==> src/rtl/sr_excitation_driver.sv <==
// sr_excitation_driver
//   Drives an external SR flip-flop toward a requested next state. A target
//   bit is accepted over a valid/ready handshake. S/R come from the
//   excitation table applied to the fed-back Q. One cycle after the
//   flip-flop has sampled S/R, Q is compared with the target, and the block
//   reports completion and any mismatch.
//
//   Optional feature (macro SR_ERR_CNT_EN): adds a saturating err_cnt output.
//
// Parameters
//   CNT_W        width of xfer_cnt / err_cnt
//   FORCE_DRIVE  1: pulse S (target 1) or R (target 0) even when target == Q
//
// Ports
//   clk, rst_n   clock, asynchronous active-low reset
//   tgt_valid    target bit offered
//   tgt_bit      requested next Q
//   tgt_ready    block can accept a target (IDLE only, from state)
//   s, r         registered set/reset to the flip-flop
//   q_fb         q fed back from the flip-flop
//   done_valid   one-cycle completion pulse
//   mismatch     q_fb != target at completion, held until next done_valid
//   xfer_cnt     completed transfers, wrapping
//   err_cnt      (SR_ERR_CNT_EN only) mismatching transfers, saturating
module sr_excitation_driver #(
    parameter int unsigned CNT_W       = 8,
    parameter bit          FORCE_DRIVE = 1'b0
) (
    input  logic             clk,
    input  logic             rst_n,
    input  logic             tgt_valid,
    input  logic             tgt_bit,
    output logic             tgt_ready,
    output logic             s,
    output logic             r,
    input  logic             q_fb,
    output logic             done_valid,
    output logic             mismatch,
`ifdef SR_ERR_CNT_EN
    output logic [CNT_W-1:0] err_cnt,
`endif
    output logic [CNT_W-1:0] xfer_cnt
);

    typedef enum logic [1:0] {
        IDLE  = 2'd0,
        DRIVE = 2'd1,
        CHECK = 2'd2
    } state_t;

    state_t             state, state_nxt;
    logic               tgt_q, tgt_nxt;
    logic               s_nxt, r_nxt;
    logic               done_nxt, mis_nxt;
    logic [CNT_W-1:0]   xfer_nxt;
`ifdef SR_ERR_CNT_EN
    logic [CNT_W-1:0]   err_nxt;
`endif

    assign tgt_ready = (state == IDLE);

    // State and registered outputs
    always_ff @(posedge clk or negedge rst_n) begin
        if (!rst_n) begin
            state      <= IDLE;
            tgt_q      <= 1'b0;
            s          <= 1'b0;
            r          <= 1'b0;
            done_valid <= 1'b0;
            mismatch   <= 1'b0;
            xfer_cnt   <= '0;
`ifdef SR_ERR_CNT_EN
            err_cnt    <= '0;
`endif
        end else begin
            state      <= state_nxt;
            tgt_q      <= tgt_nxt;
            s          <= s_nxt;
            r          <= r_nxt;
            done_valid <= done_nxt;
            mismatch   <= mis_nxt;
            xfer_cnt   <= xfer_nxt;
`ifdef SR_ERR_CNT_EN
            err_cnt    <= err_nxt;
`endif
        end
    end

    // Next state and next output values; s/r default to hold (0,0)
    always_comb begin
        state_nxt = state;
        tgt_nxt   = tgt_q;
        s_nxt     = 1'b0;
        r_nxt     = 1'b0;
        done_nxt  = 1'b0;
        mis_nxt   = mismatch;
        xfer_nxt  = xfer_cnt;
`ifdef SR_ERR_CNT_EN
        err_nxt   = err_cnt;
`endif
        case (state)
            IDLE: begin
                if (tgt_valid) begin
                    tgt_nxt   = tgt_bit;
                    state_nxt = DRIVE;
                    // s and r are mutually exclusive in every branch
                    if (tgt_bit && !q_fb) begin
                        s_nxt = 1'b1;
                    end else if (!tgt_bit && q_fb) begin
                        r_nxt = 1'b1;
                    end else if (FORCE_DRIVE) begin
                        s_nxt = tgt_bit;
                        r_nxt = !tgt_bit;
                    end
                end
            end
            DRIVE: begin
                state_nxt = CHECK;
            end
            CHECK: begin
                mis_nxt   = (q_fb != tgt_q);
                done_nxt  = 1'b1;
                xfer_nxt  = xfer_cnt + CNT_W'(1);
                state_nxt = IDLE;
`ifdef SR_ERR_CNT_EN
                if ((q_fb != tgt_q) && (err_cnt != {CNT_W{1'b1}})) begin
                    err_nxt = err_cnt + CNT_W'(1);
                end
`endif
            end
            default: begin
                state_nxt = IDLE;
            end
        endcase
    end

endmodule

==> config.mk <==
export PLATFORM = ihp-sg13g2
export DESIGN_NAME = sr_excitation_driver
export DESIGN_NICKNAME = d
export VERILOG_FILES = /design/src/rtl/sr_excitation_driver.sv
export SDC_FILE = /design/constraint.sdc
export NUM_CORES = 1
export LEC_CHECK = 0
export ABC_AREA = 1
export BUFFER_PORTS_ARGS = -buffer_cell sg13g2_buf_2
export CAP_MARGIN = 40
export CORE_AREA = 24 24 87 90
export DETAILED_ROUTE_END_ITERATION = 7
export DIE_AREA = 0 0 111 114
export PLACE_DENSITY_LB_ADDON = 0.15
export SYNTH_ARGS = -nofsm -noshare
export SYNTH_HDL_FRONTEND = slang
export SYNTH_SLANG_ARGS = --single-unit
==> constraint.sdc <==
create_clock -name clk -period 0.8 [get_ports clk]
set_input_delay 0.16 -clock clk [delete_from_list [all_inputs] [get_ports clk]]
set_output_delay 0.16 -clock clk [all_outputs]
set_load 0.02 [all_outputs]
==> ihp-sg13g2_excerpts/config.mk <==
# Some lines of ihp-sg13g2/config.mk
# The design's config.mk overrides what is set with ?=.
export DONT_USE_CELLS += \
sg13g2_lgcp_1 \
sg13g2_sighold \
sg13g2_slgcp_1 \
sg13g2_dfrbp_2
export IO_PLACER_V ?= Metal2
export IO_PLACER_H ?= Metal3
export MIN_ROUTING_LAYER    ?= Metal2
export MAX_ROUTING_LAYER    ?= Metal5
==> ihp-sg13g2_excerpts/tech.lef <==
# Some lines of ihp-sg13g2/lef/sg13g2_tech.lef
LAYER Metal2
  TYPE ROUTING ;
  DIRECTION VERTICAL ;
  PITCH 0.48 ;
  WIDTH 0.20 ;
END Metal2
LAYER Metal3
  TYPE ROUTING ;
  DIRECTION HORIZONTAL ;
  PITCH 0.42 ;
  WIDTH 0.20 ;
END Metal3
LAYER Metal4
  TYPE ROUTING ;
  DIRECTION VERTICAL ;
  PITCH 0.48 ;
  WIDTH 0.20 ;
END Metal4
LAYER Metal5
  TYPE ROUTING ;
  DIRECTION HORIZONTAL ;
  PITCH 0.42 ;
  WIDTH 0.20 ;
END Metal5
# Some lines of ihp-sg13g2/lef/sg13g2_stdcell.lef
SITE CoreSite
  CLASS CORE ;
  SIZE 0.48 BY 3.78 ;
END CoreSite
==> ihp-sg13g2_excerpts/setRC.tcl <==
# Some lines of ihp-sg13g2/setRC.tcl
# kohm/um and pF/um, for estimates until the routed wires are extracted.
set_layer_rc -layer Metal2 -resistance 2.53519E-03 -capacitance 1.69121E-04
set_layer_rc -layer Metal3 -resistance 1.54329E-03 -capacitance 1.82832E-04
set_layer_rc -layer Metal4 -resistance 6.31424E-04 -capacitance 1.66454E-04
set_layer_rc -layer Metal5 -resistance 6.84051E-04 -capacitance 8.57431E-05
set_wire_rc -signal -resistance 2.07259E-03 -capacitance 1.73072E-04
set_wire_rc -clock -resistance 2.48603E-03 -capacitance 1.44812E-04
==> ihp-sg13g2_excerpts/cells.lib <==
/* Parts of the Liberty data used for synthesis and timing (excerpt, values as in the source).
   Cells: for some kinds of gate, the type with the most total area after synthesis (run 1). It also
   covers part of the worst setup path after synthesis (run 1). Delay tables are given for some arcs
   of that path, cut to the rows and columns near its slews and loads. Of an arc's conditions, only
   those that set its delay on the path are kept. Everything else is left out. */
/* ihp-sg13g2/lib/sg13g2_stdcell_typ_1p20V_25C.lib */
library (sg13g2_stdcell_typ_1p20V_25C) {
  delay_model : table_lookup;
  capacitive_load_unit (1,pf);
  leakage_power_unit : "1pW";
  time_unit : "1ns";
  voltage_unit : "1V";
  nom_temperature : 25;
  nom_voltage : 1.2;
  operating_conditions (sg13g2_stdcell_typ_1p20V_25C) {
    process : 1;
    temperature : 25;
    voltage : 1.2;
  }
  lu_table_template (TIMING_DELAY_7x7ds1) {
    variable_1 : input_net_transition;
    variable_2 : total_output_net_capacitance;
  }
  cell (sg13g2_dfrbpq_1) {
    area : 48.9888;
    cell_leakage_power : 510.516;
    pin (Q) {
      direction : "output";
      function : "IQ";
      timing () {
        related_pin : "CLK";
        timing_sense : non_unate;
        timing_type : rising_edge;
        cell_rise (TIMING_DELAY_7x7ds1) {
          index_1 ("0.0186, 0.0966");
          index_2 ("0.001, 0.0234, 0.039, 0.0648");
          values ( \
            "0.156312, 0.221556, 0.264872, 0.336742", \
            "0.193883, 0.259702, 0.303134, 0.374646" \
          );
        }
      }
    }
    pin (CLK) {
      direction : "input";
      capacitance : 0.00276968;
    }
    pin (D) {
      direction : "input";
      capacitance : 0.00141962;
    }
    pin (RESET_B) {
      direction : "input";
      capacitance : 0.00508666;
    }
    ff (IQ,IQN) {
      clear : "RESET_B'";
      clocked_on : "CLK";
      next_state : "D";
    }
  }
  cell (sg13g2_inv_1) {
    area : 5.4432;
    pin (Y) {
      direction : "output";
      function : "!(A)";
      timing () {
        related_pin : "A";
        timing_sense : negative_unate;
        timing_type : combinational;
        cell_fall (TIMING_DELAY_7x7ds1) {
          index_1 ("0.0966, 0.174");
          index_2 ("0.001, 0.0234");
          values ( \
            "0.0396842, 0.11785", \
            "0.0504068, 0.151895" \
          );
        }
      }
    }
    pin (A) {
      direction : "input";
      capacitance : 0.00286745;
    }
  }
  cell (sg13g2_nand2_1) {
    area : 7.2576;
    cell_leakage_power : 81.2456;
    pin (Y) {
      direction : "output";
      function : "!(A*B)";
    }
    pin (A) {
      direction : "input";
      capacitance : 0.00288593;
    }
    pin (B) {
      direction : "input";
      capacitance : 0.00297812;
    }
  }
  cell (sg13g2_nor2_1) {
    area : 7.2576;
    cell_leakage_power : 82.9235;
    pin (Y) {
      direction : "output";
      function : "!(A+B)";
    }
    pin (A) {
      direction : "input";
      capacitance : 0.00304068;
    }
    pin (B) {
      direction : "input";
      capacitance : 0.00291906;
    }
  }
  cell (sg13g2_nor2b_2) {
    area : 12.7008;
    pin (Y) {
      direction : "output";
      function : "!(A+!B_N)";
      timing () {
        related_pin : "B_N";
        timing_sense : positive_unate;
        timing_type : combinational;
        cell_rise (TIMING_DELAY_7x7ds1) {
          index_1 ("0.0966, 0.174");
          index_2 ("0.001, 0.0468");
          values ( \
            "0.116584, 0.252127", \
            "0.14183, 0.278166" \
          );
        }
      }
    }
    pin (A) {
      direction : "input";
      capacitance : 0.00567165;
    }
    pin (B_N) {
      direction : "input";
      capacitance : 0.00268047;
    }
  }
  cell (sg13g2_nor3_2) {
    area : 16.3296;
    pin (Y) {
      direction : "output";
      function : "!(A+B+C)";
      timing () {
        related_pin : "B";
        timing_sense : negative_unate;
        timing_type : combinational;
        cell_rise (TIMING_DELAY_7x7ds1) {
          index_1 ("0.0186, 0.0966");
          index_2 ("0.001, 0.0468");
          values ( \
            "0.0646975, 0.269395", \
            "0.0892436, 0.298488" \
          );
        }
      }
    }
    pin (A) {
      direction : "input";
      capacitance : 0.00575969;
    }
    pin (B) {
      direction : "input";
      capacitance : 0.0057518;
    }
    pin (C) {
      direction : "input";
      capacitance : 0.00557185;
    }
  }
  cell (sg13g2_xnor2_1) {
    area : 14.5152;
    cell_leakage_power : 194.767;
    pin (Y) {
      direction : "output";
      function : "!(A^B)";
    }
    pin (A) {
      direction : "input";
      capacitance : 0.00562179;
    }
    pin (B) {
      direction : "input";
      capacitance : 0.00508831;
    }
  }
  cell (sg13g2_xor2_1) {
    area : 14.5152;
    pin (X) {
      direction : "output";
      function : "(A^B)";
      timing () {
        related_pin : "B";
        timing_sense : positive_unate;
        timing_type : combinational;
        when : "!A";
        cell_rise (TIMING_DELAY_7x7ds1) {
          index_1 ("0.0186, 0.0966, 0.174");
          index_2 ("0.001, 0.0234, 0.039");
          values ( \
            "0.0748588, 0.203347, 0.292217", \
            "0.106176, 0.236836, 0.326459", \
            "0.127468, 0.258204, 0.347816" \
          );
        }
      }
    }
    pin (A) {
      direction : "input";
      capacitance : 0.00574527;
    }
    pin (B) {
      direction : "input";
      capacitance : 0.00513561;
    }
  }
}
==> After elaboration in Yosys (flattened, before gate mapping) <==
Cells that the tools add are included.
{ "word_totals": {"reg_bits": 15, "elab_cells": 28} }
{ "op_classes": {"n_addsub": 1, "eq_ne": 4, "n_mux": 10, "reduce_logical": 6} }
{ "op_table": {"columns": ["op", "count"], "rows": [
  ["adder 8 x 1 -> 8 bit (second input constant)", 1],
  ["2-to-1 mux 1 bit", 8],
  ["one-hot mux 2 bit (2 select lines)", 1],
  ["equality test 2 x 1 -> 1 bit (second input constant)", 1],
  ["equality test 2 bit (second input constant)", 1],
  ["logical AND 1 bit", 2],
  ["logical NOT 1 bit", 2],
  ["logical NOT 2 bit", 1],
  ["2-to-1 mux 2 bit", 1],
  ["!= test 2 bit (second input constant)", 1],
  ["AND reduction 2 bit", 1],
  ["!= test 1 bit", 1]
]} }

==> Longest topological paths before layout <==
Gate-level depths: netlist (run 1).
{ "depth": {"ltp_word": 6, "ltp_mapped": 7, "ltp_nobuf": 7} }

==> Worst setup path after synthesis (run 1) <==
OpenSTA, ideal clock, no wires.
{ "synth_path": {"path_kind": "register to register", "startpoint": "reg xfer_cnt[0]", "endpoint": "reg xfer_cnt[4]", "arrival_ns": 0.689, "required_ns": 0.675, "setup_slack_ns": -0.014, "stages_incl_launch_ff": 5, "period_less_slack_ns": 0.814, "path_cell_list": "dfrbpq_1 inv_1 nor3_2 nor2b_2 xor2_1"} }
{ "synth_between": {"elab_chain_len": 1} }
{ "synth_lines": {"columns": ["element", "line_no", "rtl"], "rows": [
  ["start: declaration", "42", "output logic [CNT_W-1:0] xfer_cnt"],
  ["start signal: assignment", "82", "xfer_cnt <= xfer_nxt;"],
  ["adder 8 x 1 -> 8 bit", "123", "xfer_nxt = xfer_cnt + CNT_W'(1);"]
]} }
No other way between the ends.
A chain may end at the register's enable or synchronous reset.

==> Worst setup path in the final report (run 1) <==
{ "layout_path": {"startpoint": "reg state[0]", "endpoint": "reg xfer_cnt[7]"} }
{ "layout_between": {"elab_chain_len": 1} }
{ "layout_lines": {"columns": ["element", "line_no", "rtl"], "rows": [
  ["start: declaration", "51", "state_t state, state_nxt;"],
  ["start signal: assignment", "76", "state <= state_nxt;"],
  ["equality test 2 bit", "101", "case (state)"]
]} }
No other way between the ends.

==> Cells and area after synthesis (run 1), for the excerpt's cell types <==
{ "synth_cells_by_type": {"columns": ["cell_type", "count", "total_area_um2"], "rows": [
  ["dfrbpq_1", 15, 734.8],
  ["nor2_1", 8, 58.1],
  ["nand2_1", 6, 43.5],
  ["xnor2_1", 3, 43.5],
  ["xor2_1", 3, 43.5],
  ["inv_1", 7, 38.1],
  ["nor2b_2", 2, 25.4],
  ["nor3_2", 1, 16.3],
  ["other types (8)", 10, 99.8],
  ["total", 55, 1103.2]
]} }

==> Cell delays on the worst setup path before layout (run 1) <==
OpenSTA, ideal clock, no wires.
{ "synth_launch": {"path_kind": "register to register", "launch_clk_at_ns": 0.0000} }
{ "synth_arcs": {"columns": ["cell_type", "arc", "edges", "input_slew_ns", "fanout", "load_pF", "cell_delay_ns"], "rows": [
  ["dfrbpq_1", "CLK->Q", "rise->rise", 0.0000, 3, 0.0286, 0.2268],
  ["inv_1", "A->Y", "rise->fall", 0.1238, 2, 0.0116, 0.0843],
  ["nor3_2", "B->Y", "fall->rise", 0.0606, 4, 0.0139, 0.1364],
  ["nor2b_2", "B_N->Y", "rise->rise", 0.1282, 2, 0.0082, 0.1483],
  ["xor2_1", "B->X", "rise->rise", 0.0581, 1, 0.0014, 0.0931]
]} }
{ "synth_path_end": {"arrival_ns": 0.6890, "required_ns": 0.6750, "setup_slack_ns": -0.0140} }

==> results.ini, run 1 <==
[status]
status = completed

[pwr]
p_seq_share_pct = 61.8
pwr-share-comb_pct = 23.1
netSwitchingPower_mw = 0.523
power.internal_mw = 1.66
total_power_mw = 2.19
pwr-share-clk_pct = 15.1
p_sw_share_pct = 23.9
peakVddDrop_v = 0.0140
p_per_area_nw_per_um2 = 1540
p_leak_nw = 153

[die]
num_tap_cells = 0
fp.dieW_um = 111
rows = 16
start_util_pct = 29.0
core_area_um2 = 3800
die_area_um2 = 12700
die_h_um = 114
io_pins = 18

[cts]
worstSkewPairLatency_ns = 0.18
cts_root_buf = buf_2
cts_tree = built
clk_path_buf_depth = 2
htreeDepth = 2
numClockSinks = 15
numCtsBuffers = 5
clk_pin_slew_ns = 0.05

[cells_and_area]
fin_area_um2 = 1420
antenna_cells = 0
post_route_cells_drive_above_1_share_pct = 45.3
fin_nets = 90
register_area_um2 = 744
fill_cells = 260
fin_cells = 86
multiInputGateArea_um2 = 327
area_growth_syn_to_layout_pct = 28.5

[job]
max-cap-violations = 0

[critical_path]
r2r_slack_ns = 0.04
reg2reg_to = xfer_cnt[7]
critPathRequiredTime_ns = 0.86
start_kind = flop
worst_setup_path_end_kind = flop
startpoint = state[0]
worstPathArrival_ns = 0.83
crit_fanout = 3
r2r_start = state[0]
crit_type = flop to flop
reg2reg_depth = 7

[drt]
drtIter0Drc = 17
wl_metal3_um = 941
drc = 0
highest_layer = Metal4
wirelength_um = 1870
ant_nets = 0
vias_per_cell = 4.76
detail_route.wl_per_cell_um = 21.8
wl_metal4_um = 9
vias = 409
first_pass_iters = 2
wl_metal2_um = 921

[global_route]
grt_pass1_wl_um = 2860
grt-ovfl-total = 0
grt_use_total_pct = 2.33
grt_pass1_vias = 469
grt_max_degree = 9
antenna_found_initial = 0

[synth]
syn_avg_cell_area_um2 = 20.1
syn-cell-area_um2 = 1100
ys_types = 16
yosys_register_bits = 15
synth.area.top_cells = dfrbpq_1 (67%), nor2_1 (5.3%), nand2_1 (3.9%), xnor2_1 (3.9%), xor2_1 (3.9%)
syn-num-nets = 60
yosysWarnings = 1
ys_top_cells_by_count = dfrbpq_1 (15), nor2_1 (8), inv_1 (7)
synthFlopType = dfrbpq_1
ys_seq_area_share_pct = 66.6
post-synth-top-count-cell = dfrbpq_1
netlist.top_cell.by_area = dfrbpq_1
synth_top_area_share_pct = 66.6
postSynthCellCount = 55

[timing]
drv_fanout = 0
slew_headroom_pct = 95.2
min_period_over_period_pct = 95.6
fmax_mhz = 1310
rsz0062_at_grt = yes
min_period_ns = 0.765
fin_ws_ns = 0.0351
skew_ns = 0.00959
drv_slew = 0
tightest_slew_ns = 0.121
hold_viol_final = 0
finalSetupViolCount = 0
hold_slack_ns = 0.100

[min_path]
holdCritStartpoint = tgt_bit
whs_endpoint = r
hp-class = input port to flop
hold_path_depth = 2

[place]
dp_hpwl_um = 1450
placed_area_um2 = 1310
numPortBuffers = 17
dpl.cell_count = 77
dpl_worst_slack_ns = 0.0167
gp_congestion = 0.489

-- layout make-up --
type | count | share of cell area, %
repair buffers | 23 | 16.4
flip-flops and latches | 15 | 52.5
multi-input cells | 32 | 23.0
clock buffers | 7 | 4.23
clock inverters | 1 | 0.384
inverters | 8 | 3.46
-- how the worst max path moves through the flow --
stage / to / depth (start not counted) / slack (ns)
3_3_place_gp: xfer_cnt[3] / 6 / 0.03
6_report: xfer_cnt[7] / 7 / 0.04
3_5_place_dp: xfer_cnt[7] / 6 / 0.02
5_1_grt: xfer_cnt[7] / 7 / -0.04
4_1_cts: xfer_cnt[7] / 6 / 0.004
2_1_floorplan: xfer_cnt[4] / 4 / 0.007
-- cell families (layout without fill, tap and decap cells) --
| family | Yosys count | after routing | share of synthesized area (%) |
|---|---|---|---|
| AO/OA/AOI/OAI | 3 | 3 | 2.47 |
| XOR/XNOR | 6 | 6 | 7.89 |
| buffers and inverters | 8 | 39 | 4.44 |
| flip-flops | 15 | 15 | 66.6 |
| AND/OR/NAND/NOR | 23 | 23 | 18.6 |
-- worst max-delay path, cell delays in order (launching register included) --
cell      delay (ns)
dfrbpq_2        0.20
inv_4           0.03
nand2_2         0.07
nor2_2          0.08
buf_2           0.09
nand4_1         0.09
nand2_1         0.05
nand2_1         0.04
-- power by group through the flow --
stage / Combinational [mW] / Sequential, mW / Clock, mW
after floorplan: 0.156 / 1.46 / 0
after global placement: 0.478 / 1.36 / 0
after detailed placement: 0.476 / 1.36 / 0
after CTS: 0.482 / 1.35 / 0.347
after global routing: 0.563 / 1.37 / 0.380
final: 0.505 / 1.35 / 0.331
-- registers in the layout, indices dropped and copies added, names as in the netlist --
register	count
done_valid	1
s	1
state	2
r	1
mismatch	1
xfer_cnt	8
tgt_q	1
-- cell usage in the layout, fill, tap and decap left out, types with 2 or more instances in the layout --
cell type / Yosys / layout
nand2_2: 2 / 3
dfrbpq_1: 15 / 10
nor2_1: 8 / 7
dfrbpq_2: 0 / 5
xnor2_1: 3 / 3
a21oi_1: 2 / 2
nor2_2: 1 / 2
buf_8: 0 / 2
nor2b_2: 2 / 2
buf_1: 0 / 5
inv_1: 7 / 8
nand2_1: 6 / 5
buf_2: 0 / 23
xor2_1: 3 / 3
-- per-layer routing --
layer / GRT usage (%) / vias up
Metal5: 0 / -
Metal4: 0 / 0
Metal3: 4.35 / 2
Metal2: 5.01 / 165
Metal1: - / 242
-- metrics by stage --
step | TNS (ns) | util (%)
final | 0 | 37.3
after global routing | -0.0517 | 37.3
after CTS | 0 | 36.6
after detailed placement | 0 | 34.5
after global placement | 0 | 34.5
after floorplan | 0 | -
-- timing repair --
| item | in CTS | in global routing |
|---|---|---|
| setup buffers | 1 | 0 |
| gates resized for setup | 2 | 6 |
| hold buffers | 0 | 0 |
| pin swaps | 1 | 0 |
| setup endpoints to repair | 2 | 5 |
(Power assumes the default switching activity.)
==> run 2, diff against run 1 <==
--- a/config.mk
+++ b/config.mk
@@ -9,9 +9,11 @@
 export BUFFER_PORTS_ARGS = -buffer_cell sg13g2_buf_2
 export CAP_MARGIN = 40
 export CORE_AREA = 24 24 87 90
+export CTS_CLUSTER_DIAMETER = 120
 export DETAILED_ROUTE_END_ITERATION = 7
 export DIE_AREA = 0 0 111 114
 export PLACE_DENSITY_LB_ADDON = 0.15
+export REMOVE_ABC_BUFFERS = 1
 export SYNTH_ARGS = -nofsm -noshare
 export SYNTH_HDL_FRONTEND = slang
 export SYNTH_SLANG_ARGS = --single-unit
==> run 2 against run 1 <==
Non-clock buffer count increased by 2. Sequential share of layout area decreased by 0.25 points. Register-to-register slack about the same. Fmax increased by 0.76%. Total power decreased by 1.4%. Setup slack improved by 0.0058 ns. First-iteration DRC count decreased by 35%. Global-route usage increased by 0.074 points. Critical path type is now flop to primary output. Critical endpoint is now tgt_ready.
==> results.ini, run 2 (synthesis gave the netlist of run 1 again) <==
[critical_path]
r2r_slack_ns = 0.05  ; about the same
reg2reg_depth = 6  ; -1
worst_setup_path_end_kind = primary output
critPathRequiredTime_ns = 0.64  ; -0.22 ns
crit_fanout = 2  ; -1
crit_type = flop to primary output
r2r_start = xfer_cnt[3]
reg2reg_to = xfer_cnt[7]
start_kind = flop
worstPathArrival_ns = 0.60  ; -0.23 ns

[pwr]
total_power_mw = 2.16  ; -1.4%
p_leak_nw = 155  ; +1.4%
netSwitchingPower_mw = 0.521  ; -0.52%
p_sw_share_pct = 24.1  ; +0.21 points
pwr-share-comb_pct = 24.3  ; +1.2 points
peakVddDrop_v = 0.00421  ; -70%
p_per_area_nw_per_um2 = 1530  ; -1.1%
pwr-share-clk_pct = 13.6  ; -1.5 points
power.internal_mw = 1.64  ; -1.7%
p_seq_share_pct = 62.2  ; +0.4 points

[cts]
clk_pin_slew_ns = 0.05  ; about the same
htreeDepth = 2  ; unchanged
cts_tree = built
numClockSinks = 15  ; unchanged
clk_path_buf_depth = 2  ; unchanged
cts_root_buf = buf_2
worstSkewPairLatency_ns = 0.18  ; about the same
numCtsBuffers = 5  ; unchanged

[timing]
fmax_mhz = 1320  ; +0.76%
skew_ns = 0.00264  ; -0.00695 ns
min_period_over_period_pct = 94.9  ; -0.72 points
min_period_ns = 0.759  ; -0.00576 ns
finalSetupViolCount = 0  ; unchanged
rsz0062_at_grt = yes
hold_viol_final = 0  ; unchanged
hold_slack_ns = 0.0965  ; -0.00395 ns
slew_headroom_pct = 95.3  ; +0.14 points
drv_fanout = 0  ; unchanged
tightest_slew_ns = 0.118  ; -0.00354 ns
drv_slew = 0  ; unchanged
fin_tns_setup_ns = 0  ; unchanged

[drt]
drtIter0Drc = 11  ; -6
vias_per_cell = 4.92  ; +3.4%
wl_metal3_um = 993  ; +5.5%
vias = 423  ; +3.4%
ant_nets = 0  ; unchanged
wl_metal4_um = 0  ; -100%
wl_metal2_um = 893  ; -3.0%
wirelength_um = 1890  ; +0.69%
detail_route.wl_per_cell_um = 21.9  ; +0.69%
drc = 0  ; unchanged
first_pass_iters = 3  ; +1

[cells_and_area]
layout_commonest_cell = buf_2
final_cell_mix = buf_2 (24), dfrbpq_1 (13), inv_1 (8)
post_route_cells_drive_above_1_share_pct = 43.0  ; -2.3 points
multiInputGateArea_um2 = 327  ; unchanged
antenna_cells = 0  ; unchanged
register_area_um2 = 738  ; -0.73%
fin_cells = 86  ; unchanged
post-route-util_pct = 37.2  ; -0.095 points
reg.largest.list = xfer_cnt: 8 flops, state: 2 flops
regMostFlops = xfer_cnt
area_growth_syn_to_layout_pct = 28.1
largest_reg_flops = 8  ; unchanged
fill_cells = 251  ; -3.5%
fin_nets = 92  ; +2.2%

[place]
gp_congestion = 0.497  ; +1.6%
dpl.cell_count = 78  ; +1.3%
dp_hpwl_um = 1540  ; +6.1%
numPortBuffers = 17  ; unchanged

[die]
rows = 16  ; unchanged
core_area_um2 = 3800  ; unchanged
start_util_pct = 29.0  ; unchanged
die_h_um = 114  ; unchanged
num_tap_cells = 0  ; unchanged
die_area_um2 = 12700  ; unchanged
fp.dieW_um = 111  ; unchanged
io_pins = 18  ; unchanged

[global_route]
grt_pass1_vias = 463  ; -1.3%
grt_pass1_wl_um = 2900  ; +1.5%
grt_use_total_pct = 2.40  ; +0.074 points
grt-ovfl-total = 0  ; unchanged
grt_max_degree = 9  ; unchanged
antenna_found_initial = 0  ; unchanged

[min_path]
hold_path_depth = 2  ; unchanged
hp-class = input port to flop
holdCritStartpoint = tgt_bit
whs_endpoint = r

[job]
max-cap-violations = 0  ; unchanged

[status]
status = completed

run 2: final cells by class:
class / count / share of cell area (%)
Clock inverter: 1 / 0.385
Clock buffer: 5 / 3.21
Inverter: 8 / 3.47
Multi-Input combinational cell: 32 / 23.1
Timing Repair Buffer: 25 / 17.6
Sequential cell: 15 / 52.2
run 2: how the worst max path moves through the flow:
stage                      from  slack (ns)           to
finish                 state[0]        0.04    tgt_ready
global placement    xfer_cnt[3]        0.05  xfer_cnt[7]
detailed placement  xfer_cnt[3]        0.03  xfer_cnt[7]
floorplan           xfer_cnt[0]       -0.01  xfer_cnt[4]
CTS                    state[0]       0.004    tgt_ready
global route           state[0]       -0.04  xfer_cnt[7]
run 2: per-stage QoR:
stage	setup slack [ns]	instance area, µm²
2_1_floorplan	-0.0141	1100
3_3_place_gp	0.0472	1320
3_5_place_dp	0.0260	1320
4_1_cts	0.00386	1370
5_1_grt	-0.0445	1410
6_report	0.0409	1410
run 2: power groups by stage:
stage	clock (mW)	combinational [mW]	sequential, mW
3_5_place_dp	0	0.485	1.35
6_report	0.292	0.523	1.34
5_1_grt	0.337	0.579	1.35
3_3_place_gp	0	0.479	1.35
4_1_cts	0.304	0.487	1.34
2_1_floorplan	0	0.155	1.45
run 2: routing by layer:
metal	track usage [%]	share of wire, %	vias up
Metal1	-	-	243
Metal2	5.21	47	180
Metal3	4.46	53	0
Metal4	0	0	0
Metal5	0	0	-
run 2: what timing repair did:
item | 4_1_cts | 5_1_grt
setup buffers | 0 | 2
setup endpoints to repair | 0 | 8
gates resized for setup | 0 | 8
hold buffers | 0 | 0
run 2: worst max-delay path: stages, from the launching register on:
cell and delay (ns):
dfrbpq_2 0.20, nor2_1 0.09, buf_2 0.13
